--- config.mk ---
export PLATFORM = asap7
export DESIGN_NAME = memory_request_sequencer
export DESIGN_NICKNAME = d
export VERILOG_FILES = /design/src/rtl/memory_request_sequencer.sv
export SDC_FILE = /design/constraint.sdc
export NUM_CORES = 1
export LEC_CHECK = 0
export BUFFER_PORTS_ARGS = -buffer_cell BUFx4_ASAP7_75t_R
export CORE_ASPECT_RATIO = 1.25
export CORE_UTILIZATION = 40
export CORNER = WC
export CTS_CLUSTER_SIZE = 28
export DETAILED_ROUTE_END_ITERATION = 7
export HOLD_SLACK_MARGIN = 12.0
export PLACE_DENSITY_LB_ADDON = 0.2
export SYNTH_ARGS = -nofsm -noshare
export SYNTH_HDL_FRONTEND = slang
export SYNTH_SLANG_ARGS = --single-unit
--- constraint.sdc ---
# times in ps, capacitances in fF
create_clock -name clock -period 570 [get_ports clock]
set_input_delay 0 -clock clock [delete_from_list [all_inputs] [get_ports clock]]
set_output_delay 0 -clock clock [all_outputs]
set_load 0.5 [all_outputs]
--- src/rtl/memory_request_sequencer.sv ---
`default_nettype none
// ============================================================================
// Module   : memory_request_sequencer
// Brief    : Accepts one memory request at a time and routes it to ROM
//            (17-bit words) or RAM (16-bit words). It waits the configured
//            access latency, steers the return mux, captures the returned
//            word and pulses a single-cycle response.
// Revision : 1.0 - initial release
// ============================================================================
module memory_request_sequencer #(
   parameter int ROM_LATENCY = 1,
   parameter int RAM_LATENCY = 1
) (
   input  logic        clock,
   input  logic        reset,
   input  logic        req_valid,
   output logic        req_ready,
   input  logic        req_space,
   input  logic        req_write,
   input  logic [15:0] req_addr,
   input  logic [15:0] req_wdata,
   output logic        rom_en,
   output logic [15:0] rom_addr,
   output logic        ram_en,
   output logic        ram_we,
   output logic [15:0] ram_addr,
   output logic [15:0] ram_wdata,
   output logic        emux_select,
   input  logic [16:0] rdata_in,
   output logic        resp_valid,
   output logic        resp_error,
   output logic [16:0] resp_data
);

   localparam logic [1:0] S_IDLE   = 2'd0;
   localparam logic [1:0] S_ACCESS = 2'd1;
   localparam logic [1:0] S_RESP   = 2'd2;

   localparam logic [3:0] C_ROM_LAT = 4'(ROM_LATENCY);
   localparam logic [3:0] C_RAM_LAT = 4'(RAM_LATENCY);

   logic [1:0]  r_state;
   logic [1:0]  w_next_state;
   logic [3:0]  r_cnt;
   logic        r_space;
   logic        r_write;
   logic        r_first;
   logic [15:0] r_addr;
   logic [15:0] r_wdata;
   logic        r_emux;
   logic [16:0] r_resp_data;

   logic        w_accept;
   logic        w_rom_write;
   logic        w_last;

   assign w_accept    = (r_state == S_IDLE) && req_valid;
   // A write aimed at ROM never touches memory; it completes immediately with an error.
   assign w_rom_write = ~req_space & req_write;
   assign w_last      = (r_cnt == 4'd1);

   // State register
   always_ff @(posedge clock) begin
      if (reset) begin
         r_state <= S_IDLE;
      end else begin
         r_state <= w_next_state;
      end
   end

   // Next-state logic: accept, count down the access latency, then respond
   always_comb begin
      w_next_state = r_state;
      case (r_state)
         S_IDLE: begin
            if (w_accept) begin
               w_next_state = w_rom_write ? S_RESP : S_ACCESS;
            end
         end
         S_ACCESS: begin
            if (w_last) begin
               w_next_state = S_RESP;
            end
         end
         S_RESP: begin
            w_next_state = S_IDLE;
         end
         default: begin
            w_next_state = S_IDLE;
         end
      endcase
   end

   // State-decoded outputs: handshake, memory strobes and response flags
   always_comb begin
      req_ready  = 1'b0;
      rom_en     = 1'b0;
      ram_en     = 1'b0;
      ram_we     = 1'b0;
      resp_valid = 1'b0;
      resp_error = 1'b0;
      case (r_state)
         S_IDLE: begin
            req_ready = 1'b1;
         end
         S_ACCESS: begin
            rom_en = ~r_space;
            ram_en = r_space;
            // The write strobe is a single pulse at the start of the access window.
            ram_we = r_space & r_write & r_first;
         end
         S_RESP: begin
            resp_valid = 1'b1;
            resp_error = ~r_space & r_write;
         end
         default: begin
            req_ready = 1'b0;
         end
      endcase
   end

   // Request latch, latency counter, return-mux select and response capture
   always_ff @(posedge clock) begin
      if (reset) begin
         r_cnt       <= 4'd0;
         r_space     <= 1'b0;
         r_write     <= 1'b0;
         r_first     <= 1'b0;
         r_addr      <= 16'd0;
         r_wdata     <= 16'd0;
         r_emux      <= 1'b0;
         r_resp_data <= 17'd0;
      end else if (w_accept) begin
         r_space <= req_space;
         r_write <= req_write;
         r_addr  <= req_addr;
         r_wdata <= req_wdata;
         r_emux  <= req_space;
         r_first <= 1'b1;
         r_cnt   <= req_space ? C_RAM_LAT : C_ROM_LAT;
         if (w_rom_write) begin
            r_resp_data <= 17'd0;
         end
      end else if (r_state == S_ACCESS) begin
         r_first <= 1'b0;
         r_cnt   <= r_cnt - 4'd1;
         if (w_last) begin
            // RAM words arrive zero-extended from the mux, so no width handling here.
            r_resp_data <= r_write ? 17'd0 : rdata_in;
         end
      end
   end

   assign rom_addr    = r_addr;
   assign ram_addr    = r_addr;
   assign ram_wdata   = r_wdata;
   assign emux_select = r_emux;
   assign resp_data   = r_resp_data;

endmodule
`default_nettype wire
## Word-level counts from Yosys, hierarchy flattened

Index checks and enable logic that the tools add are counted.

| operators by class | value |
|---|---|
| add/subtract/negate cells | 1 |
| eq/ne operators | 6 |
| multiplexer cells | 19 |
| bitwise operators | 6 |
| reductions and logical operators | 7 |

Operators by type and width:

| kind | number |
|---|---|
| 17-bit 2-to-1 mux | 5 |
| 1-bit 2-to-1 mux | 10 |
| 2-bit 2-to-1 mux | 3 |
| 1-bit AND | 4 |
| 4-bit by 1-bit == test with 1-bit output, second input constant | 1 |
| 2-bit != test, second input constant | 2 |
| 2-bit case mux with 2 select lines | 1 |
| 2-bit nonzero test | 2 |
| 4-bit by 1-bit subtractor with 4-bit output, second input constant | 1 |
| 3-bit AND reduction | 1 |
| 2-bit by 1-bit == test with 1-bit output, second input constant | 1 |
| 2-bit == test, second input constant | 1 |
| 2-bit zero test | 1 |
| 2-bit by 1-bit != test with 1-bit output, second input constant | 1 |
| 1-bit inverter | 2 |
| 2-bit AND reduction | 1 |
| 2-bit OR reduction | 1 |
| 1-bit logical AND | 1 |

| storage, ports and cells | value |
|---|---|
| register bits after elaboration | 58 |
| input bits | 54 |
| output and inout bits | 72 |
| word-level logic and storage cells | 48 |

## Longest topological paths before layout

| logic depth | value |
|---|---|
| word-level depth | 5 |
| depth in mapped cells | 7 |
| gate-level depth less buffers | 4 |

## Worst setup path before layout

No wires, ideal clock.

| timing | value |
|---|---|
| kind | flip-flop to flip-flop |
| start point | register r_state[0] |
| end point | register r_resp_data[0], in the netlist resp_data[0] |
| library setup time | 27.3 ps |
| arrival | 336.1 ps |
| required time | 542.7 ps |
| setup slack | 206.6 ps |
| cell stages (with the launch flop) | 7 |
| path buffers | 2 |
| period minus slack after synthesis | 363.4 ps |
| cell sequence | DFFHQNx1 -> AND3x4 -> BUFx12f -> NOR2x2 -> AND4x2 -> AO32x1 -> BUFx3 |

| on the way | value |
|---|---|
| word-level cells in the longest chain between the ends | 4 |
| elaborated cells on any way between the ends | 8 |
| those cells by class | eq/ne: 2; mux: 1; reduce/logical: 5 |

Ends and longest elaborated chain:

| item | RTL line | source |
|---|---|---|
| from (decl) | 42 | `logic [1:0] r_state;` |
| from (signal assigned) | 67 | `r_state <= w_next_state;` |
| 2-bit zero test | 57 | `assign w_accept = (r_state == S_IDLE) && req_valid;` |
| 1-bit logical AND | 57 |  |
| 2-bit by 1-bit != test with 1-bit output (no source line) / 2-bit nonzero test (equally long branches) | n/a |  |
| 3-bit AND reduction (no source line) | n/a |  |
| to (signal assigned) | 149 | `r_resp_data <= r_write ? 17'd0 : rdata_in;` |
| to (decl) | 51 | `logic [16:0] r_resp_data;` |

Several ways; a longest one is shown, not always the timed one.
A chain may end at the register's enable or synchronous reset.

## Final worst setup path

| timing | value |
|---|---|
| start point | register r_state[1] |
| end point | register r_resp_data[0], in the netlist resp_data[0] |

Same word-level chain as after synthesis.

==> flow_summary.json <==
{
  "tightest_slew_ps": 239,
  "path_clk_slew_ps": 31,
  "syn_area_per_cell_sq_um": 0.123,
  "num_rows": 41,
  "ioPinCount": 126,
  "clock_latency_ps": 89,
  "final_cell_area_sq_um": 59.6,
  "hpwlAfterDp_microns": 626,
  "netSwitchingPower_mw": 0.0622,
  "start_kind": "flip-flop",
  "max_freq_mhz": 2260,
  "drv_cap": 0,
  "comb_power_share": 0.254,
  "finalWirelength_microns": 945,
  "vias": 3286,
  "setup_viol": 0,
  "p_sw_frac": 0.229,
  "coreArea_sq_um": 98.6,
  "htree_levels": 3,
  "final_common_cell": "BUFx4",
  "numPortBuffers": 125,
  "power_density_nw_per_um2": 4560,
  "cts-buffers-inserted": 9,
  "place_congestion": 0.524,
  "rr_startpoint": "r_state[1]",
  "fin_nets": 556,
  "dieArea_sq_um": 144,
  "top_layer_used": "M5",
  "whs_path_depth": 4,
  "layout_common_cells": "134 x BUFx4, 116 x BUFx2, 58 x DFFHQNx1, 54 x INVx1",
  "die_h_microns": 13.2,
  "synth_warnings": 1,
  "drt-m2-wl_microns": 322,
  "dieWidth_microns": 10.9,
  "rsz0062_at_grt": "no",
  "grt_usage": 0.0805,
  "syn-cell-area_sq_um": 39.9,
  "finalHoldViolCount": 0,
  "cts_buffer_depth": 2,
  "drt-initial-drc-count": 119,
  "drc": 0,
  "cp-end-kind": "flip-flop",
  "ir_drop_mv": 2.18,
  "via_per_inst": 5.58,
  "drv_slew": 0,
  "path_max_fanout": 38,
  "crit_required_ps": 655,
  "overflow": 0,
  "grt_pass1_vias": 3275,
  "cts_tree": "done",
  "r2r_end": "resp_data[0]",
  "place_area_sq_um": 49.1,
  "m3_length_microns": 461,
  "skew_ps": 5.29,
  "seq_power_share": 0.400,
  "cts_sinks": 58,
  "status": "complete, no violations",
  "synth_nets": 379,
  "min_from": "req_addr[2]",
  "p_clk_frac": 0.346,
  "start_util": 0.405,
  "total_power_mw": 0.272,
  "cts_root_buffer": "BUFx4",
  "fin_tns_setup_ps": 0,
  "synth_seq_area_share": 0.424,
  "area_delta_synth_final_pct": 49.4,
  "grt_max_degree": 54,
  "r2r_slack_ps": 128,
  "finalCriticalPeriod_ps": 442,
  "hold_path_class": "input pin to flip-flop",
  "leakagePower_nw": 863,
  "setup_slack_ps": 128,
  "drt-pass1-iter-count": 3,
  "synth_cell_types": 28,
  "arrival_ps": 527,
  "crit_type": "flip-flop to flip-flop",
  "route.antenna.remaining_nets": 0,
  "syn-instance-count": 325,
  "drive_above_1_share": 0.677,
  "cts_setup_buffers": 0,
  "grt_pass1_wl_mm": 1.50,
  "p_int_mw": 0.209,
  "ys_seq_elements": 58,
  "fin_crit_sh": 0.775,
  "slew_headroom": 0.253,
  "post_drt_wl_per_cell_microns": 1.60,
  "m4_length_microns": 93,
  "diodes": 0,
  "whs_endpoint": "ram_addr[2]",
  "rr_worst_depth": 6,
  "place_ws_ps": 162
}
power groups by stage:
stage / clock (mW) / combinational, mW / sequential [mW]
after floorplan: 0 / 0.0443 / 0.111
after global placement: 0 / 0.0589 / 0.112
after detailed placement: 0 / 0.0593 / 0.112
after CTS: 0.0947 / 0.0683 / 0.109
after global routing: 0.0984 / 0.0728 / 0.109
final: 0.0940 / 0.0690 / 0.109
final cells by class:
class | count | area [sq um]
fillers | 533 | 39.0
repair buffers | 241 | 21.2
flip-flops and latches | 58 | 16.9
multi-input cells | 136 | 14.4
inverters | 56 | 2.49
well taps | 82 | 2.39
clock buffers | 15 | 2.20
clock inverters | 1 | 0.0729
timing repair:
item                                   in CTS  in global routing
gates resized for setup                     0                  0
hold buffers                              102                 12
endpoints found under the hold margin      57                  8
cell usage after synthesis:
cell type | count | area share
AND2x2 | 2 | 0.0044
AND2x4 | 2 | 0.0073
AND3x1 | 7 | 0.015
AND3x4 | 1 | 0.0051
AND4x1 | 2 | 0.0051
AND4x2 | 1 | 0.0029
AND5x1 | 8 | 0.023
AND5x2 | 1 | 0.0073
AO21x1 | 10 | 0.022
AO32x1 | 9 | 0.026
AOI21x1 | 3 | 0.0088
BUFx12f | 1 | 0.0066
BUFx2 | 50 | 0.091
BUFx3 | 20 | 0.044
BUFx4f | 2 | 0.0058
BUFx6f | 2 | 0.0073
DFFHQNx1 | 58 | 0.42
INVx1 | 55 | 0.060
INVx3 | 1 | 0.0018
NAND2x1 | 2 | 0.0044
NAND2x2 | 1 | 0.0037
NOR2x1 | 10 | 0.022
NOR2x2 | 2 | 0.0073
OA211x2 | 33 | 0.096
OA21x2 | 6 | 0.015
OR2x2 | 33 | 0.072
OR4x1 | 1 | 0.0026
XNOR2x2 | 2 | 0.0080
through the flow:
stage                      util  std cells  hold WS (ps)
after floorplan               -        325          19.7
after CTS                 0.596        577         -21.2
after detailed placement  0.497        459          49.5
final                     0.605        589          22.0
after global routing      0.605        589          14.3
after global placement    0.497        459          49.0
cells by family after synthesis:
group / after synthesis / share of synthesized area
buffers and inverters: 131 / 0.217
AND/OR/NAND/NOR: 73 / 0.183
AO/OA/AOI/OAI: 61 / 0.169
flip-flops: 58 / 0.424
XOR/XNOR: 2 / 0.00803
flip-flops by register name (all words and copies together) (netlist names):
signal,cells
emux_select,1
r_cnt,4
r_first,1
r_state,2
r_write,1
ram_addr,16
ram_wdata,16
resp_data,17
layer usage:
metal | up-vias | GRT usage
M2 | 1644 | 0.150
M4 | 81 | 0.0427
M6 | 0 | 0
M7 | - | 0
M3 | 205 | 0.159
M5 | 0 | 0.0455
M1 | 1356 | -
worst max path at each step:
| stage | to | from | slack, ps |
|---|---|---|---|
| finish | resp_data[0] | r_state[1] | 128 |
| global route | resp_data[5] | r_state[1] | 110 |
| CTS | resp_data[0] | r_state[1] | 129 |
| global placement | resp_data[0] | r_state[1] | 168 |
| detailed placement | resp_data[6] | r_state[1] | 162 |
| floorplan | resp_data[0] | r_state[0] | 207 |
critical path, stage by stage, from the launching register on:
cell and delay (ps):
DFFHQNx1 86, BUFx2 56, AND3x4 94, AND3x1 61, NOR2x2 47, AO32x1 59
BUFx2 30
Power figures use the tool's default switching activity.
